File: src/rtl/pool_window_gen_if.sv
// pool_window_gen_if: pixel-in and 2x2-window-out handshake bundle
interface pool_window_gen_if #(parameter int N = 16);
  logic         in_valid;
  logic [N-1:0] in_data;
  logic         in_ready;
  logic         win_valid;
  logic         win_ready;
  logic [N-1:0] win_tl;
  logic [N-1:0] win_tr;
  logic [N-1:0] win_bl;
  logic [N-1:0] win_br;
  logic         win_last;
  modport master (
    output in_valid, in_data, win_ready,
    input  in_ready, win_valid, win_tl, win_tr, win_bl, win_br, win_last
  );
  modport slave (
    input  in_valid, in_data, win_ready,
    output in_ready, win_valid, win_tl, win_tr, win_bl, win_br, win_last
  );
endinterface

File: src/rtl/pool_window_gen.sv
// pool_window_gen: raster pixel stream to non-overlapping 2x2 windows
module pool_window_gen #(
  parameter int N     = 16,
  parameter int IMG_W = 32,
  parameter int IMG_H = 32
) (
  input logic              clk,
  input logic              rst_n,
  pool_window_gen_if.slave bus
);
  localparam int CW = (IMG_W > 1) ? $clog2(IMG_W) : 1;
  localparam int RW = (IMG_H > 1) ? $clog2(IMG_H) : 1;
  logic [CW-1:0] col;
  logic [RW-1:0] row;
  logic [N-1:0]  line_buf [IMG_W];
  logic [N-1:0]  bl_hold;
  logic          xfer_in, load, col_last, row_last;
  logic [CW-1:0] col_left;
  // a pixel may enter only when the single output slot is free or draining
  assign bus.in_ready = !bus.win_valid || bus.win_ready;
  assign xfer_in      = bus.in_valid && bus.in_ready;
  assign col_last     = col == CW'(IMG_W - 1);
  assign row_last     = row == RW'(IMG_H - 1);
  assign load         = xfer_in && row[0] && col[0];
  assign col_left     = {col[CW-1:1], 1'b0};
  // even rows fill the line buffer; contents need no reset
  always_ff @(posedge clk)
    if (xfer_in && !row[0]) line_buf[col] <= bus.in_data;
  // raster counters, bottom-left hold and the single-entry window register
  always_ff @(posedge clk or negedge rst_n) begin
    if (!rst_n) begin
      col           <= '0;
      row           <= '0;
      bl_hold       <= '0;
      bus.win_valid <= 1'b0;
      bus.win_last  <= 1'b0;
      bus.win_tl    <= '0;
      bus.win_tr    <= '0;
      bus.win_bl    <= '0;
      bus.win_br    <= '0;
    end else begin
      if (xfer_in) begin
        col <= col_last ? '0 : col + 1'b1;
        if (col_last) row <= row_last ? '0 : row + 1'b1;
      end
      if (xfer_in && row[0] && !col[0]) bl_hold <= bus.in_data;
      if (load) begin
        bus.win_tl    <= line_buf[col_left];
        bus.win_tr    <= line_buf[col];
        bus.win_bl    <= bl_hold;
        bus.win_br    <= bus.in_data;
        bus.win_last  <= row_last && col_last;
        bus.win_valid <= 1'b1;
      end else if (bus.win_ready) begin
        bus.win_valid <= 1'b0;
      end
    end
  end
endmodule

File: src/flat_wrapper.sv
// flat-port wrapper written by rule: the top's interface ports become plain ports
module pool_window_gen_flat 
#(
  parameter int N     = 16,
  parameter int IMG_W = 32,
  parameter int IMG_H = 32
)
  (clk, rst_n, bus_in_valid, bus_in_data, bus_win_ready, bus_in_ready, bus_win_valid, bus_win_tl, bus_win_tr, bus_win_bl, bus_win_br, bus_win_last);
  pool_window_gen_if #(.N(N)) bus_i ();
  input logic clk;
  input logic rst_n;
  input wire logic [$bits(bus_i.in_valid)-1:0] bus_in_valid;
  input wire logic [$bits(bus_i.in_data)-1:0] bus_in_data;
  input wire logic [$bits(bus_i.win_ready)-1:0] bus_win_ready;
  output wire logic [$bits(bus_i.in_ready)-1:0] bus_in_ready;
  output wire logic [$bits(bus_i.win_valid)-1:0] bus_win_valid;
  output wire logic [$bits(bus_i.win_tl)-1:0] bus_win_tl;
  output wire logic [$bits(bus_i.win_tr)-1:0] bus_win_tr;
  output wire logic [$bits(bus_i.win_bl)-1:0] bus_win_bl;
  output wire logic [$bits(bus_i.win_br)-1:0] bus_win_br;
  output wire logic [$bits(bus_i.win_last)-1:0] bus_win_last;
  assign bus_i.in_valid = bus_in_valid;
  assign bus_i.in_data = bus_in_data;
  assign bus_i.win_ready = bus_win_ready;
  assign bus_in_ready = bus_i.in_ready;
  assign bus_win_valid = bus_i.win_valid;
  assign bus_win_tl = bus_i.win_tl;
  assign bus_win_tr = bus_i.win_tr;
  assign bus_win_bl = bus_i.win_bl;
  assign bus_win_br = bus_i.win_br;
  assign bus_win_last = bus_i.win_last;
  pool_window_gen #(.N(N), .IMG_W(IMG_W), .IMG_H(IMG_H)) u_core (.clk(clk), .rst_n(rst_n), .bus(bus_i));
endmodule
File: config.mk
export PLATFORM = ihp-sg13g2
export DESIGN_NAME = pool_window_gen_flat
export DESIGN_NICKNAME = d
export VERILOG_FILES = /design/src/rtl/pool_window_gen_if.sv /design/src/rtl/pool_window_gen.sv /design/src/flat_wrapper.sv
export SDC_FILE = /design/constraint.sdc
export NUM_CORES = 1
export LEC_CHECK = 0
export BUFFER_PORTS_ARGS = -buffer_cell sg13g2_buf_1
export CORE_ASPECT_RATIO = 0.9
export CORE_MARGIN = 20
export CORE_UTILIZATION = 45
export CTS_CLUSTER_DIAMETER = 150
export DETAILED_ROUTE_END_ITERATION = 7
export PLACE_DENSITY = 0.65
export SETUP_SLACK_MARGIN = 0.02
export SLEW_MARGIN = 15
export SYNTH_ARGS = -nofsm -noshare
export SYNTH_HDL_FRONTEND = slang
export SYNTH_SLANG_ARGS = --single-unit
File: constraint.sdc
create_clock -name clk -period 1.5 [get_ports clk]
set_clock_uncertainty 0.2 [all_clocks]
set_input_delay 0.15 -clock clk [delete_from_list [all_inputs] [get_ports clk]]
set_output_delay 0.15 -clock clk [all_outputs]
set_load 0.01 [all_outputs]
After elaboration in Yosys (flattened, before gate mapping)
Memories as Yosys holds them, arrays and structs flattened. A register that Yosys moved wholly into a read port is not among the register bits.
Index checks and enable logic that the tools add are counted.
{"block": "word_totals", "regBits": 60, "in_bits": 20, "output_inout_bits": 67, "latchBits": 0, "n_memories": 1, "romBits": 0, "ram_bits": 512, "word_cells": 32}
{"block": "op_classes", "div_mod_pow": 0, "n_mul": 0, "mux": 6, "eq_ne": 2, "addsub": 2, "n_shift": 0, "reduce_logical": 14, "bitwise_logic": 0, "magnitude_cmp": 0}
{"name": "u_core.line_buf", "depth": 32, "width": 16, "read_ports": 2, "rd_clocked_by_memory_dff": 2, "write_ports": 1, "line": "pool_window_gen.sv:15", "source": "logic [N-1:0] line_buf [IMG_W];"}
{"cell": "$add A5 B1 Y5 const B", "count": 2}
{"cell": "$eq A5 B5 Y1 const B", "count": 2}
{"cell": "$mux W5", "count": 2}
{"cell": "$logic_and A1 B1 Y1", "count": 6}
{"cell": "$logic_not A1 Y1", "count": 5}
{"cell": "$mux W1", "count": 4}
{"cell": "$reduce_and A2 Y1", "count": 1}
{"cell": "$reduce_bool A2 Y1", "count": 1}
{"cell": "$logic_or A1 B1 Y1", "count": 1}

Logic depth before layout (Yosys ltp)
{"block": "logic_depth", "word_depth": 6, "mapped_depth": 10, "ltp_nobuf": 6}

Worst setup path before layout
OpenSTA, ideal clock, no wires.
{"block": "synth_path", "kind": "reg-to-reg", "start": "reg, netlist name u_core.bus.win_valid", "end": "mem u_core.line_buf[12][10]", "arrival_time_ps": 1168, "path_slack_ps": 10, "path_stages_with_launch": 11, "n_path_buf": 4, "setup_ps": 122, "required_ps": 1178, "period_less_slack_ps": 1490, "cell_sequence": "dfrbpq_1 nand2b_2 and2_2 buf_8 nor2b_2 and2_2 buf_8 and2_2 buf_16 buf_16 mux2_1"}
{"block": "synth_via", "elab_chain_len": 6}
{"element": "$logic_not A1 Y1", "line": "pool_window_gen.sv:20", "source": "assign bus.in_ready = !bus.win_valid || bus.win_ready;"}
{"element": "$logic_or A1 B1 Y1", "line": "pool_window_gen.sv:20"}
{"element": "via bus_in_ready", "line": "flat_wrapper.sv:15", "source": "output wire logic [$bits(bus_i.in_ready)-1:0] bus_in_ready;"}
{"element": "$logic_and A1 B1 Y1", "line": "pool_window_gen.sv:21", "source": "assign xfer_in = bus.in_valid && bus.in_ready;"}
{"element": "$logic_and A1 B1 Y1", "line": "pool_window_gen.sv:28", "source": "if (xfer_in && !row[0]) line_buf[col] <= bus.in_data;"}
{"element": "$mux W1", "line": "pool_window_gen.sv:28"}
{"element": "$mux W1 (implied by the code)", "line": "pool_window_gen.sv:28"}
{"element": "end: declaration", "line": "pool_window_gen.sv:15"}
The timed path passes the listed nets, and every way through them passes these cells.

Worst setup path after layout
{"block": "layout_path", "start": "reg u_core.col[4]", "end": "mem u_core.line_buf[21][13]"}
{"element": "start: declaration", "line": "pool_window_gen.sv:13", "source": "logic [CW-1:0] col;"}
{"element": "start signal: assignment", "line": "pool_window_gen.sv:43", "source": "col <= col_last ? '0 : col + 1'b1;"}
No word-level cell before the write port.

==> flow_summary.toml <==
[drt]
ant_nets = 0
via_per_inst = 6.52
drt-initial-drc-count = 1416
wl_per_cell_um = 42.6
first_pass_iters = 5
drc = 0
num_vias = 22390
routed_wl_um = 146000

[timing]
tightestPinTransition_ns = 0.367
drv_slew = 0
drv_fanout = 1
fmax_mhz = 554
setup_ws_ns = -0.306
finalSetupViolCount = 597
fin_crit_ns = 1.81
fin_crit_sh = 1.20
rsz0062_at_grt = "true"
hold_slack_ns = 0.0779
finalHoldViolations = 0
relSlewSlack = 0.853

[layout]
synthToLayoutAreaGrowth_pct = 33.7
final_area_um2 = 73900
finalNetCount = 3450
drive_gt1_frac = 0.194
antenna_cells = 0
final_core_util = 0.609

[floorplan]
core-area_um2 = 121000
io_pins = 87
num_tap_cells = 0
rows = 87
die_area_um2 = 153000
chipHeight_um = 373
die_w_um = 409
start_util = 0.455

[synth]
yosys.area_share.simple = 0.0503
synth_comb_area_leader = "multiplexers"
synthCells = 2253
synth.avg_cell_area_um2 = 24.5
ys_seq_area_frac = 0.535
synth_compound_area_frac = 0.0415
yosys.area_share.xor_xnor = 0.00263
yosysWarnings = 1
synth.top_cells.by_area = "dfrbpq_1 (54%), mux2_1 (26%), mux4_1 (4.1%), buf_8 (2.4%), a22oi_1 (2.1%)"
muxShareOfSynthArea = 0.298
synth_top_area_cell = "dfrbpq_1"
synthTopCellsByCount = "mux2_1 (781), dfrbpq_1 (604), a22oi_1 (105), buf_1 (81), nand3_1 (75)"
yosysMostFrequentCell = "mux2_1"
yosys.area.top_type_share = 0.535
netlist_area_um2 = 55300
ys_types = 35
synth_top_flop_cell = "dfrbpq_1"
ys_seq_elements = 604

[global_routing]
grt_overflow = 0
grt_pass1_vias = 22619
grt_max_degree = 17
grtUsageTotal = 0.119
grt_pass1_wl_um = 200000
antenna_found_initial = 0

[worst_setup_path]
start_kind = "flop"
worstReg2RegStart = "u_core.col[4]$_DFFE_PN0P_"
criticalPathCategory = "flop to flop"
cp-end-kind = "flop"
crit_buf_inv = 6
crit_chain = "buf_1 -> nor2b_2 -> buf_2 -> buf_8 -> nand2_2 -> nor3_2 -> buf_2 -> buf_16 -> buf_1 -> mux2_1"
cp.arrival_ns = 1.84
max_stage_delay_ns = 0.24
ff2ff_path_depth = 10
cp_max_fo = 7
cp_top_family = "buffers and inverters"
cp.required_ns = 1.53
r2r_slack_ns = -0.31
crit-reg2reg-capture = "u_core.line_buf[21][13]$_DFFE_PP_"
critical_path.slowest_cell = "dfrbpq_2"

[worst_hold_path]
min_to = "u_core.row[3]$_DFFE_PN0P_"
hp-start = "u_core.row[3]$_DFFE_PN0P_"
min_delay_path_depth = 1
hold_class = "flop to flop"

[run_status]
status = "finished with violations"
violations = "max-fanout violations, negative setup slack"

[clock_tree]
clk_pin_slew_ns = 0.03
cts_tree = "done"
cts_max_level = 4
clk_latency_ns = 0.35
clkSinkCount = 604
clockBufferDepth = 3
root_buffer = "buf_16"
numCtsBuffers = 93

[placement]
gp_congestion = 0.497
placed_area_um2 = 62800
portBuffers = 86
dp_hpwl_um = 106000

[run]
maxCapViolations = 0

[power]
power_density_nw_per_um2 = 1020
p_leak_nw = 3730
ir_drop_mv = 34.7
## through the flow
| stage | std cells | power [W] | TNS, ns | setup slack, ns |
|---|---|---|---|---|
| after global placement | 3143 | 0.0553 | -48.09 | -0.303 |
| final | 3433 | 0.0753 | -71.02 | -0.306 |
| after global routing | 3433 | 0.0777 | -124.95 | -0.354 |
| after floorplan | 2764 | 0.0477 | 0 | 0.0179 |
| after detailed placement | 3144 | 0.0558 | -56.93 | -0.317 |
| after CTS | 3338 | 0.0730 | -7.58 | -0.128 |
## worst max-delay path by stage
stage                                              to  cells after the start                 startpoint  slack [ns]
floorplan           u_core.line_buf[12][10]$_DFFE_PP_                     10              bus_win_ready        0.02
global placement    u_core.bus.win_tr[13]$_DFFE_PN0P_                      8  u_core.col[1]$_DFFE_PN0P_       -0.30
detailed placement   u_core.bus.win_tr[4]$_DFFE_PN0P_                     12  u_core.col[0]$_DFFE_PN0P_       -0.32
CTS                  u_core.bus.win_tr[9]$_DFFE_PN0P_                     10  u_core.col[0]$_DFFE_PN0P_       -0.13
global route        u_core.line_buf[21][12]$_DFFE_PP_                     10  u_core.col[0]$_DFFE_PN0P_       -0.35
finish              u_core.line_buf[21][13]$_DFFE_PP_                     10  u_core.col[4]$_DFFE_PN0P_       -0.31
## sequential cells by signal, indices dropped and copies added, names as in the netlist
| signal | cells |
|---|---|
| u_core.row | 5 |
| u_core.bus.win_tr | 16 |
| u_core.bus.win_valid | 1 |
| u_core.line_buf | 512 |
| u_core.bus.win_tl | 16 |
| u_core.col | 5 |
| u_core.bus.win_last | 1 |
| u_core.bl_hold | 16 |
| u_core.bus.win_br | 16 |
| u_core.bus.win_bl | 16 |
## cell usage in the layout (no fill, tap or decap), types with 22 or more instances in the layout
master	instances
buf_16	201
a221oi_1	37
dfrbpq_1	598
buf_4	43
inv_1	24
nand2_1	43
nand4_1	24
buf_2	112
buf_8	210
nand3_1	75
o21ai_1	51
mux2_1	780
tiehi	512
mux4_1	59
nand2b_1	22
nand2_2	25
buf_1	341
a22oi_1	105
## power breakdown
| group | switching (W) | internal, W |
|---|---|---|
| registers | 0.00318 | 0.0312 |
| logic | 0.0107 | 0.0158 |
| clock network | 0.00493 | 0.00939 |
## kinds of logic after synthesis
kind of cell,Yosys count
XOR/XNOR,10
AND/OR/NAND/NOR,302
flip-flops,604
buffers and inverters,283
AO/OA/AOI/OAI,209
multiplexers,844
other,1
## area by class of cell
class	count	area, um^2
inverter	25	142
clock inverter	1	10.9
clock buffer	97	4400
multi-input combinational	1365	22000
tie	512	3720
timing repair buffer	829	14100
sequential	604	29600
fill	5469	47500
## per-layer routing
| layer | wire length, um | track usage | vias up |
|---|---|---|---|
| Metal5 | 48 | 0 | - |
| Metal4 | 8620 | 0.00886 | 10 |
| Metal3 | 65300 | 0.198 | 917 |
| Metal2 | 72400 | 0.279 | 10818 |
| Metal1 | - | - | 10645 |
## timing repair
item	CTS	global route
setup buffers	86	118
hold buffers	17	2
gates cloned	0	0
setup endpoints to repair	571	592
endpoints found under the hold margin	76	3
pin swaps	92	104
gates resized for setup	334	226
Note: power is estimated with default switching activity, not from simulation.
